`src/rtl/hue_seq_ctrl_if.sv`:
```
// Pixel-in / hue-out handshake bundle for hue_seq_ctrl.
// Defining HUE_FRAC_EN adds out_frac to the result side.
interface hue_seq_ctrl_if #(
    parameter int TAG_W = 8
);
    logic             in_valid;
    logic             in_ready;
    logic [7:0]       in_r;
    logic [7:0]       in_g;
    logic [7:0]       in_b;
    logic [TAG_W-1:0] in_tag;
    logic             out_valid;
    logic             out_ready;
    logic [8:0]       out_hue;
    logic [TAG_W-1:0] out_tag;
`ifdef HUE_FRAC_EN
    logic [7:0]       out_frac;
`endif

    modport slave (
        input  in_valid, in_r, in_g, in_b, in_tag, out_ready,
        output in_ready, out_valid, out_hue, out_tag
`ifdef HUE_FRAC_EN
        , output out_frac
`endif
    );

    modport master (
        output in_valid, in_r, in_g, in_b, in_tag, out_ready,
        input  in_ready, out_valid, out_hue, out_tag
`ifdef HUE_FRAC_EN
        , input out_frac
`endif
    );
endinterface

```
`src/rtl/hue_seq_ctrl.sv`:
```
// One-pixel-at-a-time RGB -> hue sequencer: max/min, reciprocal LUT, 8-step shift-add, wrap.
// Optional HUE_FRAC_EN macro keeps 8 fractional bits of hue through scale and wrap.
module hue_seq_ctrl #(
    parameter int TAG_W = 8,
    parameter int LUT_W = 32
) (
    input  logic             clk,
    input  logic             rst_n,
    hue_seq_ctrl_if.slave    pix,
    output logic [7:0]       lut_addr,
    input  logic [LUT_W-1:0] lut_data,
    output logic             busy
);

`ifdef HUE_FRAC_EN
    localparam int FRAC = 8;
`else
    localparam int FRAC = 0;
`endif
    localparam int PW   = LUT_W + 8;
    localparam int HW   = 11 + FRAC;
    localparam int OW   = 9 + FRAC;
    localparam int FULL = 360 * (1 << FRAC);

    typedef enum logic [2:0] {IDLE, PREP, MULT, SCALE, FIN, OUT} state_t;

    state_t           state_q, state_d;
    logic [7:0]       r_q, r_d, g_q, g_d, b_q, b_d;
    logic [TAG_W-1:0] tag_q, tag_d;
    logic [7:0]       mag_q, mag_d;
    logic             neg_q, neg_d;
    logic [1:0]       case_q, case_d;
    logic             dz_q, dz_d;
    logic [LUT_W-1:0] lut_q, lut_d;
    logic [PW-1:0]    p_q, p_d;
    logic [2:0]       cnt_q, cnt_d;
    logic [HW-1:0]    m_q, m_d;
    logic [OW-1:0]    hue_q, hue_d;

    // M = (P*257 + half) >> shift, with x257 as (P<<8)+P
    function automatic logic [HW-1:0] f_scale(input logic [PW-1:0] p);
        logic [PW+8:0] acc;
        acc = {1'b0, p, 8'b0} + (PW+9)'(p) + ((PW+9)'(1) << (31 - FRAC));
        return HW'(acc >> (32 - FRAC));
    endfunction

    function automatic logic [OW-1:0] f_wrap(input logic [1:0] cs, input logic neg,
                                             input logic [HW-1:0] m, input logic dz);
        logic signed [HW-1:0] h;
        logic signed [HW-1:0] off;
        case (cs)
            2'd1:    off = $signed(HW'(120) << FRAC);
            2'd2:    off = $signed(HW'(240) << FRAC);
            default: off = '0;
        endcase
        h = neg ? (off - $signed(m)) : (off + $signed(m));
        if (h < 0)
            h = h + $signed(HW'(FULL));
        if (h == $signed(HW'(FULL)))
            h = '0;
        if (dz)
            h = '0;
        return OW'(h);
    endfunction

    logic [7:0]        mx, mn, dlt;
    logic [1:0]        cs;
    logic signed [8:0] num;
    logic [7:0]        num_abs;

    // Case select: ties on max resolve R > G > B
    always_comb begin
        cs  = 2'd0;
        mx  = r_q;
        num = $signed({1'b0, g_q}) - $signed({1'b0, b_q});
        if (r_q >= g_q && r_q >= b_q) begin
            cs  = 2'd0;
            mx  = r_q;
            num = $signed({1'b0, g_q}) - $signed({1'b0, b_q});
        end else if (g_q >= b_q) begin
            cs  = 2'd1;
            mx  = g_q;
            num = $signed({1'b0, b_q}) - $signed({1'b0, r_q});
        end else begin
            cs  = 2'd2;
            mx  = b_q;
            num = $signed({1'b0, r_q}) - $signed({1'b0, g_q});
        end
        mn = r_q;
        if (g_q < mn) mn = g_q;
        if (b_q < mn) mn = b_q;
        dlt     = mx - mn;
        num_abs = num[8] ? 8'(-num) : num[7:0];
    end

    always_ff @(posedge clk or negedge rst_n) begin
        if (!rst_n) begin
            state_q <= IDLE;
            r_q     <= '0;
            g_q     <= '0;
            b_q     <= '0;
            tag_q   <= '0;
            mag_q   <= '0;
            neg_q   <= 1'b0;
            case_q  <= '0;
            dz_q    <= 1'b0;
            lut_q   <= '0;
            p_q     <= '0;
            cnt_q   <= '0;
            m_q     <= '0;
            hue_q   <= '0;
        end else begin
            state_q <= state_d;
            r_q     <= r_d;
            g_q     <= g_d;
            b_q     <= b_d;
            tag_q   <= tag_d;
            mag_q   <= mag_d;
            neg_q   <= neg_d;
            case_q  <= case_d;
            dz_q    <= dz_d;
            lut_q   <= lut_d;
            p_q     <= p_d;
            cnt_q   <= cnt_d;
            m_q     <= m_d;
            hue_q   <= hue_d;
        end
    end

    always_comb begin
        state_d = state_q;
        r_d     = r_q;
        g_d     = g_q;
        b_d     = b_q;
        tag_d   = tag_q;
        mag_d   = mag_q;
        neg_d   = neg_q;
        case_d  = case_q;
        dz_d    = dz_q;
        lut_d   = lut_q;
        p_d     = p_q;
        cnt_d   = cnt_q;
        m_d     = m_q;
        hue_d   = hue_q;
        case (state_q)
            IDLE: begin
                if (pix.in_valid) begin
                    r_d     = pix.in_r;
                    g_d     = pix.in_g;
                    b_d     = pix.in_b;
                    tag_d   = pix.in_tag;
                    state_d = PREP;
                end
            end
            PREP: begin
                case_d  = cs;
                neg_d   = num[8];
                mag_d   = num_abs;
                lut_d   = lut_data;
                dz_d    = (dlt == 8'd0);
                p_d     = '0;
                cnt_d   = '0;
                state_d = (dlt == 8'd0) ? FIN : MULT;
            end
            MULT: begin
                // LSB-first: bit cnt of |num| adds lut << cnt
                if (mag_q[cnt_q])
                    p_d = p_q + (PW'(lut_q) << cnt_q);
                cnt_d = cnt_q + 3'd1;
                if (cnt_q == 3'd7)
                    state_d = SCALE;
            end
            SCALE: begin
                m_d     = f_scale(p_q);
                state_d = FIN;
            end
            FIN: begin
                hue_d   = f_wrap(case_q, neg_q, m_q, dz_q);
                state_d = OUT;
            end
            OUT: begin
                if (pix.out_ready)
                    state_d = IDLE;
            end
            default: state_d = IDLE;
        endcase
    end

    // D is a pure function of the held pixel, so it stays put outside PREP
    assign lut_addr      = dlt;
    assign busy          = (state_q != IDLE);
    assign pix.in_ready  = (state_q == IDLE);
    assign pix.out_valid = (state_q == OUT);
    assign pix.out_hue   = hue_q[OW-1:FRAC];
    assign pix.out_tag   = tag_q;
`ifdef HUE_FRAC_EN
    assign pix.out_frac  = hue_q[7:0];
`endif

endmodule
```
`src/flat_wrapper.sv`:
```
// flat-port wrapper written by rule: the top's interface ports become plain ports
module hue_seq_ctrl_flat 
#(
    parameter int TAG_W = 8,
    parameter int LUT_W = 32
)
  (clk, rst_n, lut_addr, lut_data, busy, pix_in_valid, pix_in_r, pix_in_g, pix_in_b, pix_in_tag, pix_out_ready, pix_in_ready, pix_out_valid, pix_out_hue, pix_out_tag);
  hue_seq_ctrl_if #(.TAG_W(TAG_W)) pix_i ();
  input  logic clk;
  input  logic rst_n;
  output logic [7:0] lut_addr;
  input  logic [LUT_W-1:0] lut_data;
  output logic busy;
  input wire logic [$bits(pix_i.in_valid)-1:0] pix_in_valid;
  input wire logic [$bits(pix_i.in_r)-1:0] pix_in_r;
  input wire logic [$bits(pix_i.in_g)-1:0] pix_in_g;
  input wire logic [$bits(pix_i.in_b)-1:0] pix_in_b;
  input wire logic [$bits(pix_i.in_tag)-1:0] pix_in_tag;
  input wire logic [$bits(pix_i.out_ready)-1:0] pix_out_ready;
  output wire logic [$bits(pix_i.in_ready)-1:0] pix_in_ready;
  output wire logic [$bits(pix_i.out_valid)-1:0] pix_out_valid;
  output wire logic [$bits(pix_i.out_hue)-1:0] pix_out_hue;
  output wire logic [$bits(pix_i.out_tag)-1:0] pix_out_tag;
  assign pix_i.in_valid = pix_in_valid;
  assign pix_i.in_r = pix_in_r;
  assign pix_i.in_g = pix_in_g;
  assign pix_i.in_b = pix_in_b;
  assign pix_i.in_tag = pix_in_tag;
  assign pix_i.out_ready = pix_out_ready;
  assign pix_in_ready = pix_i.in_ready;
  assign pix_out_valid = pix_i.out_valid;
  assign pix_out_hue = pix_i.out_hue;
  assign pix_out_tag = pix_i.out_tag;
  hue_seq_ctrl #(.TAG_W(TAG_W), .LUT_W(LUT_W)) u_core (.clk(clk), .rst_n(rst_n), .pix(pix_i), .lut_addr(lut_addr), .lut_data(lut_data), .busy(busy));
endmodule
```
`config.mk`:
```
export PLATFORM = ihp-sg13g2
export DESIGN_NAME = hue_seq_ctrl_flat
export DESIGN_NICKNAME = d
export VERILOG_FILES = /design/src/rtl/hue_seq_ctrl_if.sv /design/src/rtl/hue_seq_ctrl.sv /design/src/flat_wrapper.sv
export SDC_FILE = /design/constraint.sdc
export NUM_CORES = 1
export LEC_CHECK = 0
export ABC_CLOCK_PERIOD_IN_PS = 4000
export BUFFER_PORTS_ARGS = -buffer_cell sg13g2_buf_1
export CAP_MARGIN = 20
export CELL_PAD_IN_SITES_DETAIL_PLACEMENT = 1
export CELL_PAD_IN_SITES_GLOBAL_PLACEMENT = 1
export CORE_MARGIN = 35
export CORE_UTILIZATION = 30
export DETAILED_ROUTE_END_ITERATION = 7
export HOLD_SLACK_MARGIN = 0.05
export PLACE_DENSITY_LB_ADDON = 0.1
export SKIP_LAST_GASP = 1
export SYNTH_ARGS = -nofsm -noshare
export SYNTH_HDL_FRONTEND = slang
export SYNTH_SLANG_ARGS = --single-unit
```
`constraint.sdc`:
```
create_clock -name clk -period 4 [get_ports clk]
set_clock_uncertainty 0.1 [all_clocks]
set_input_delay 0.2 -clock clk [delete_from_list [all_inputs] [get_ports clk]]
set_output_delay 0.2 -clock clk [all_outputs]
set_load 0.03 [all_outputs]
```
== Word-level counts from Yosys, hierarchy flattened ==
Cells that the tools add are included.

* Bits in registers: 142
* Latch bits: 0
* RAM bits: 0
* Memory bits (read-only): 0
* Bits of input ports: 68
* Word-level logic and storage cells: 81
* Memories kept: 0

* $add $sub $neg: 12
* Multiply operators: 0
* Divide/modulo/power cells: 0
* Magnitude comparators: 7
* Eq/ne operators: 13
* Shift-type cells: 1
* Mux-type cells: 26
* Bitwise logic cells: 0
* Reduce and logical (&&, ||, !) cells: 8

{| class="wikitable"
|+ Operator list
! kind !! number
|-
| $pmux 40 s2 || 1
|-
| $mux 11 || 4
|-
| $add 43x32->43 const B || 1
|-
| $add 43x40->43 || 1
|-
| $add 40x40->40 || 1
|-
| $mux 40 || 1
|-
| $mux 8 || 5
|-
| $shl 32x3->40 || 1
|-
| $mux 9 || 4
|-
| $sub 8x8->9 || 3
|-
| $ge 8x8->1 || 3
|-
| $pmux 3 s6 || 1
|-
| $lt 8x8->1 || 2
|-
| $pmux 8 s2 || 1
|-
| $mux 3 || 4
|-
| $add 11x10->11 const B || 1
|-
| $add 11x11->11 || 1
|-
| $eq 11x10->1 const B || 1
|-
| $lt 11x1->1 const B || 1
|-
| $sub 11x11->11 || 1
|-
| $eq 3x3->1 const B || 3
|-
| $logic_not 8->1 || 1
|-
| $neg 8->8 || 1
|-
| $sub 8x8->8 || 1
|-
| other kinds (18) || 23
|}

== Depth between registers and ports, before layout ==
Gate-level depths: netlist of run 1.

* Word-level depth: 11
* Gate-level depth with buffers: 26
* Gate-level depth less buffers: 19

== Worst setup path before layout of run 1 ==
Ideal clock, no wire load.

* Path type: reg2out
* From: register u_core.g_q[1]
* To: output lut_addr[6]
* Arrival time: 3.105 ns
* Setup slack: 0.595 ns
* Cell stages (with the launch flop): 25
* Path through: dfrbpq_1 buf_16 nand2b_2 a221oi_1 o21ai_1 a21oi_2 a221oi_1 buf_8 nor3_2 buf_8 mux2_2 a221oi_1 o21ai_1 nand4_1 and4_1 buf_8 mux2_2 o21ai_1 o21ai_1 buf_4 a22oi_1 or3_2 buf_8 nand2_1 xnor2_1

* Word-level cells in the longest chain between the ends: 5
* Elaborated cells between the ends (all ways): 10

{| class="wikitable"
|+ RTL lines
! item !! line !! text
|-
| from (decl) || hue_seq_ctrl.sv:28 || <nowiki>logic [7:0] r_q, r_d, g_q, g_d, b_q, b_d;</nowiki>
|-
| from (signal assigned) || hue_seq_ctrl.sv:115 || <nowiki>g_q <= g_d;</nowiki>
|-
| $lt 8x8->1 || hue_seq_ctrl.sv:90 || <nowiki>if (g_q < mn) mn = g_q;</nowiki>
|-
| $mux 8 || hue_seq_ctrl.sv:90 ||
|-
| $lt 8x8->1 || hue_seq_ctrl.sv:91 || <nowiki>if (b_q < mn) mn = b_q;</nowiki>
|-
| $mux 8 || hue_seq_ctrl.sv:91 ||
|-
| $sub 8x8->8 (*) || hue_seq_ctrl.sv:92 || <nowiki>dlt = mx - mn;</nowiki>
|-
| to (decl) || flat_wrapper.sv:11 || <nowiki>output logic [7:0] lut_addr;</nowiki>
|}

Every way passes the cells marked *; elsewhere a longest branch is shown, timed or not.

== Final worst setup path of run 1 ==
* From: register u_core.r_q[2]
* To: output lut_addr[6]

* Word-level cells in the longest chain between the ends: 5
* Elaborated cells between the ends (all ways): 9

{| class="wikitable"
|+ RTL lines
! item !! line !! text
|-
| from (decl) || hue_seq_ctrl.sv:28 ||
|-
| from (signal assigned) || hue_seq_ctrl.sv:114 || <nowiki>r_q <= r_d;</nowiki>
|-
| $lt 8x8->1 || hue_seq_ctrl.sv:90 ||
|-
| $mux 8 || hue_seq_ctrl.sv:90 ||
|-
| $lt 8x8->1 || hue_seq_ctrl.sv:91 ||
|-
| $mux 8 || hue_seq_ctrl.sv:91 ||
|-
| $sub 8x8->8 (*) || hue_seq_ctrl.sv:92 ||
|}

Marked as above.

==> results of run 1 <==
==> sequential cells by signal, indices dropped and copies added, names as in the netlist, 2 cells and up <==
| register | count |
|---|---|
| u_core.mag_q | 8 |
| u_core.pix.out_tag | 8 |
| u_core.lut_q | 32 |
| u_core.state_q | 3 |
| u_core.b_q | 8 |
| u_core.pix.out_hue | 9 |
| u_core.g_q | 8 |
| u_core.p_q | 40 |
| u_core.m_q | 11 |
| u_core.r_q | 8 |
| u_core.case_q | 2 |
| u_core.cnt_q | 3 |
==> worst paths after layout <==
path,start,endpoint,slack [ns],cells after the start
max in group asynchronous,rst_n,u_core.lut_q[5],2.65,5
max reg2reg,u_core.cnt_q[2],u_core.p_q[32],0.32,20
min in group asynchronous,rst_n,u_core.r_q[1],0.20,1
max,u_core.r_q[2],lut_addr[6],0.30,22
min,pix_out_ready,u_core.state_q[2],0.12,4
min reg2reg,u_core.pix.out_hue[5],u_core.pix.out_hue[5],0.18,2
==> stage by stage <==
stage | instance area [sq um] | hold WS [ns] | worst slack, ns | util [%] | TNS, ns
after floorplan | 26200 | 0.162 | 0.595 | - | 0
after global placement | 25800 | 0.174 | 0.182 | 30.0 | 0
after detailed placement | 25800 | 0.177 | 0.0857 | 30.0 | 0
after CTS | 29200 | 0.0925 | 0.0168 | 34.0 | 0
after global routing | 29400 | 0.0564 | -0.0515 | 34.2 | -0.0515
final | 29400 | 0.116 | 0.303 | 34.2 | 0
==> worst max-delay path, delay by kind of cell (launching register included) <==
kind / cells / cell delay, ns
AND/OR/NAND/NOR: 5 / 0.72
buffers and inverters: 5 / 0.54
multiplexers: 2 / 0.40
flip-flops: 1 / 0.29
XOR/XNOR: 1 / 0.10
AO/OA/AOI/OAI: 9 / 1.05
==> what timing repair did <==
item / in CTS / in global routing
endpoints found under the setup margin: 3 / 5
gates resized for setup: 3 / 22
endpoints found under the hold margin: 64 / 0
pin swaps: 8 / 21
setup buffers: 7 / 19
gates cloned: 0 / 0
hold buffers: 64 / 0
==> cell type report <==
| class | count | area [sq um] |
|---|---|---|
| clock inverter | 14 | 76.2 |
| fill | 6303 | 56500 |
| clock buffer | 49 | 2220 |
| inverter | 89 | 530 |
| sequential | 142 | 6970 |
| multi-input combinational | 1472 | 16300 |
| timing repair buffer | 355 | 3280 |
==> cells by family (layout without fill, tap and decap cells) <==
| group | count (synthesis) | in the layout |
|---|---|---|
| XOR/XNOR | 159 | 159 |
| AND/OR/NAND/NOR | 694 | 694 |
| buffers and inverters | 335 | 507 |
| multiplexers | 168 | 168 |
| flip-flops | 142 | 142 |
| AO/OA/AOI/OAI | 451 | 451 |
==> layer usage <==
| metal | global-route usage (%) | routed length (um) |
|---|---|---|
| Metal2 | 14.7 | 33900 |
| Metal3 | 11.4 | 32100 |
| Metal4 | 0.126 | 794 |
| Metal5 | 0 | 0 |
==> layout by cell type (no fill, tap or decap), types with 14 or more instances in the layout <==
| master | Yosys | layout |
|---|---|---|
| a21o_1 | 31 | 31 |
| a21oi_1 | 126 | 126 |
| a221oi_1 | 28 | 28 |
| a22oi_1 | 40 | 40 |
| and2_1 | 43 | 43 |
| and3_1 | 14 | 14 |
| buf_1 | 183 | 268 |
| buf_16 | 4 | 49 |
| buf_2 | 24 | 15 |
| dfrbpq_1 | 142 | 137 |
| dlygate4sd3_1 | 0 | 64 |
| inv_1 | 81 | 95 |
| mux2_1 | 136 | 136 |
| mux4_1 | 24 | 24 |
| nand2_1 | 201 | 199 |
| nand2b_1 | 48 | 47 |
| nand3_1 | 42 | 42 |
| nand4_1 | 21 | 21 |
| nor2_1 | 149 | 146 |
| nor2b_1 | 40 | 38 |
| nor3_1 | 44 | 43 |
| nor4_1 | 22 | 21 |
| o21ai_1 | 223 | 223 |
| or2_1 | 26 | 26 |
| xnor2_1 | 115 | 115 |
| xor2_1 | 44 | 44 |
==> impl_metrics.ini, run 1 <==
[critical_path]
critPathSlowestCell = dfrbpq_1
cp-end-kind = output pin
cp_max_fo = 7
slowest_delay_ns = 0.29
start_kind = flop
critPathKind = flop to output pin
cpMostUsedCell = o21ai_1
arrival_ns = 3.40
cp_cell_sequence = inv_16 > a221oi_1 > buf_2 > o21ai_1 > a21oi_2 > a221oi_1 > nor3_2 > buf_8 > mux2_2 > a22oi_1 > nand4_1 > nand4_1 > and4_2 > mux2_2 > o21ai_1 > buf_2 > o21ai_1 > a22oi_1 > o21ai_1 > nand2_1 > xnor2_1 > buf_4
crit_required_ns = 3.70

[synth]
synth-xor-area-share_pct = 8.81
yosysWarnings = 1
muxShareOfSynthArea_pct = 13.5
netlist_area_sq_um = 26200
ys.flop_type = dfrbpq_1
syn_nets = 2017
synth_comb_area_leader = simple AND/OR/NAND/NOR gates
synthDominantCellAreaShare_pct = 26.6
syn_avg_cell_area_sq_um = 13.4
synth_top_cell_by_area = dfrbpq_1
synth-seq-cells = 142
ys_seq_area_share_pct = 26.6
syn_inst = 1949
yosys.area_share.simple_pct = 22.9
yosysMostFrequentCell = o21ai_1
synth_compound_area_share_pct = 17.0
synth_commonest_cells = 223 x o21ai_1, 201 x nand2_1, 183 x buf_1
synth_cell_type_count = 45
ys_top_cells_by_area = dfrbpq_1 27%, mux2_1 9.4%, o21ai_1 7.7%, xnor2_1 6.4%, nand2_1 5.6%

[final_layout]
diodes = 0
fin_cells = 2121
drive_gt1_share_pct = 5.85
area_delta_synth_final_pct = 12.3
nets = 2177

[placed_design]
numPortBuffers = 95
hpwl_mm = 54.2
gp_congestion = 0.499
placed_cells = 1968

[clock_tree]
cts_buffers = 49
htreeDepth = 5
clkLatencyLatePin_ns = 0.31
path_clk_slew_ns = 0.02
clkSinkCount = 142
cts-root-buf = buf_16
clockBufferDepth = 3
cts_tree = done

[timing]
finalHoldViolations = 0
fmax_ghz = 0.270
finalCritPeriodShare_pct = 92.4
rsz0062_at_grt = true
setup-violations-final = 0
drv_slew = 0
tightest_slew_ns = 0.471
min_period_ns = 3.70
drv_fanout = 1
relSlewSlack_pct = 81.2

[routing]
drt-vias-per-instance = 6.38
drt_iter0_markers = 438
routedWlPerCell_um = 31.5
postRouteAntennaNets = 0
wirelength_mm = 66.8
drc = 0
firstDrtPassIters = 4
route.vias.total = 13500

[floorplan]
io_pins = 96
dieArea_sq_um = 134000
n_tap_cell = 0
die_y_um = 365
die_w_um = 365
core_area_sq_um = 85900
rows = 77
start_util_pct = 30.5

[status]
violations = fanout limit
status = finished, violations left

[run]
max_cap_violations = 0

[grt]
grt_pass1_wl_mm = 102
grt_pass1_vias = 14600
antenna_found_initial = 0
grt_max_degree = 17
grt_usage_pct = 6.49
grt-ovfl-total = 0

[worst_hold_path]
hold_path_class = input port to flop
Power of run 1 is not shown: default switching activity piles up to over one toggle a cycle in this logic, so the estimate is an artifact.
==> run 2: changes to the inputs <==
--- a/config.mk
+++ b/config.mk
@@ -5,6 +5,7 @@
 export SDC_FILE = /design/constraint.sdc
 export NUM_CORES = 1
 export LEC_CHECK = 0
+export ABC_AREA = 1
 export ABC_CLOCK_PERIOD_IN_PS = 4000
 export BUFFER_PORTS_ARGS = -buffer_cell sg13g2_buf_1
 export CAP_MARGIN = 20
==> impl_metrics.ini, run 2 <==
[critical_path]
start_kind = flop
critPathKind = flop to output pin
reg2reg_from = u_core.b_q[0]
cp-end-kind = output pin
cp-endpoint = lut_addr[7]
rr_worst_depth = 31
arrival_ns = 3.40
crit_required_ns = 3.70
slowest_delay_ns = 0.25
r2r_slack_ns = 0.32
critPathSlowestCell = dfrbpq_1
cp-startpoint = u_core.b_q[0]
reg2reg_to = u_core.state_q[2]
cp_max_fo = 6
cpMostUsedCell = nand2_2

[synth]
yosysMostFrequentCell = nand2_1
synth-seq-cells = 142
ys_top_cells_by_area = dfrbpq_1 30%, nand2_1 9.4%, a21oi_1 6.7%, nor2_1 6.0%, o21ai_1 5.8%
ys.flop_type = dfrbpq_1
synth_commonest_cells = 296 x nand2_1, 188 x nor2_1, 185 x inv_1
syn_avg_cell_area_sq_um = 12.5
synth_cell_type_count = 38
ys_seq_area_share_pct = 30.4
syn_nets = 1890
yosysWarnings = 1
netlist_area_sq_um = 22900
synth_top_cell_by_area = dfrbpq_1
syn_inst = 1822
synthDominantCellAreaShare_pct = 30.4

[grt]
grt_pass1_vias = 12700
grt-ovfl-total = 0
grt_pass1_wl_mm = 88.5
grt_usage_pct = 6.27
antenna_found_initial = 0
grt_max_degree = 17

[timing]
finalCritPeriodShare_pct = 92.4
setup-violations-final = 0
min_period_ns = 3.70
drv_slew = 0
tightest_slew_ns = 0.750
tns_ns = 0
fmax_ghz = 0.271
relSlewSlack_pct = 70.1
drv_fanout = 1
finalHoldViolations = 0

[routing]
dr_wl_metal4_um = 595
wl_metal3_mm = 25.1
routedWlPerCell_um = 28.1
drt_iter0_markers = 402
postRouteAntennaNets = 0
firstDrtPassIters = 6
route.vias.total = 11800
wl_metal2_mm = 32.0
drt-vias-per-instance = 5.77
wirelength_mm = 57.7
drc = 0

[final_layout]
drive_gt1_share_pct = 8.58
largest_register = u_core.p_q
largest_reg_flops = 40
fill_cells = 5634
layout_commonest_cell = nand2_1
nets = 2107
area_delta_synth_final_pct = 12.3
diodes = 0
largestRegisters = u_core.p_q (40), u_core.lut_q (32), u_core.m_q (11)
most-common-layout-cells = 292 x nand2_1, 200 x buf_1, 198 x inv_1, 187 x nor2_1, 165 x a21oi_1

[status]
violations = fanout limit
status = finished, violations left

[worst_hold_path]
hold_path_class = flop to flop

[floorplan]
die_w_um = 346
n_tap_cell = 0
io_pins = 96
die_y_um = 346
start_util_pct = 30.5
core_area_sq_um = 75000
dieArea_sq_um = 120000
rows = 72

[run]
max_cap_violations = 0

[clock_tree]
clkLatencyLatePin_ns = 0.41
cts_buffers = 49
cts_tree = done
clkSinkCount = 142
path_clk_slew_ns = 0.03
clockBufferDepth = 3
cts-root-buf = buf_8
htreeDepth = 5

[placed_design]
gp_congestion = 0.497
numPortBuffers = 95
hpwl_mm = 47.6
run 2: cell types whose count changed in the layout (fill, tap and decap cells not counted), sizes merged, moves of 32 or more:
| cell | before | now |
|---|---|---|
| nand2 | 203 | 344 |
| inv | 103 | 220 |
| mux2 | 144 | 58 |
| buf | 340 | 259 |
| o21ai | 223 | 147 |
| a21oi | 129 | 176 |
| nor2 | 150 | 194 |
| nand3 | 42 | 85 |
| nand2b | 49 | 87 |
| a22oi | 40 | 8 |
run 2: cells by family after synthesis:
family / synth area share [%]
multiplexers: 4.64
AND/OR/NAND/NOR: 29.0
XOR/XNOR: 8.83
buffers and inverters: 12.0
AO/OA/AOI/OAI: 15.1
flip-flops: 30.4
run 2: worst min-delay path by stage:
stage | from | endpoint | slack [ns] | cells after the start
detailed placement | u_core.pix.out_hue[5] | u_core.pix.out_hue[5] | 0.18 | 2
global placement | u_core.pix.out_hue[3] | u_core.pix.out_hue[3] | 0.18 | 2
finish | u_core.pix.out_hue[8] | u_core.pix.out_hue[8] | 0.19 | 2
CTS | u_core.pix.out_hue[5] | u_core.pix.out_hue[5] | 0.20 | 2
global route | pix_in_b[4] | u_core.b_q[4] | 0.12 | 4
floorplan | u_core.dz_q | u_core.dz_q | 0.18 | 2
run 2: final cells by class:
class	count	area [sq um]	share of cell area, %
timing repair buffer	279	2720	10.6
clock buffer	49	1500	5.86
inverter	206	1190	4.65
clock inverter	14	76.2	0.297
sequential	142	6970	27.1
multi-input combinational	1361	13200	51.5
run 2: timing repair:
item | in CTS | in global routing
gates cloned | 0 | 0
setup buffers | 2 | 17
hold buffers | 69 | 0
pin swaps | 0 | 9
gates resized for setup | 1 | 31
endpoints found under the hold margin | 68 | 0
setup endpoints to repair | 2 | 6
run 2: metal layers:
layer	global-route usage [%]	vias up	part of all wire [%]
Metal3	10.1	70	44
Metal2	15.5	5391	55
Metal4	0.0345	0	1.0
Metal5	0	-	0
Metal1	-	6378	-
run 2: worst max-delay path, delay by kind of cell (launching register included):
kind	cells	cell delay, ns
flip-flops	1	0.25
buffers and inverters	6	0.42
AND/OR/NAND/NOR	20	1.53
AO/OA/AOI/OAI	8	0.80
run 2: stage by stage:
step	area (sq um)	std cells	hold slack, ns	worst slack, ns	utilization [%]
2_1_floorplan	22900	1822	0.177	0.843	-
3_3_place_gp	22700	1900	0.181	0.287	30.3
3_5_place_dp	22700	1900	0.183	0.242	30.3
4_1_cts	25400	2034	0.197	0.0187	33.9
5_1_grt	25700	2051	0.125	-0.0286	34.2
6_report	25700	2051	0.190	0.305	34.2
Power of run 2 is left out for the same reason.
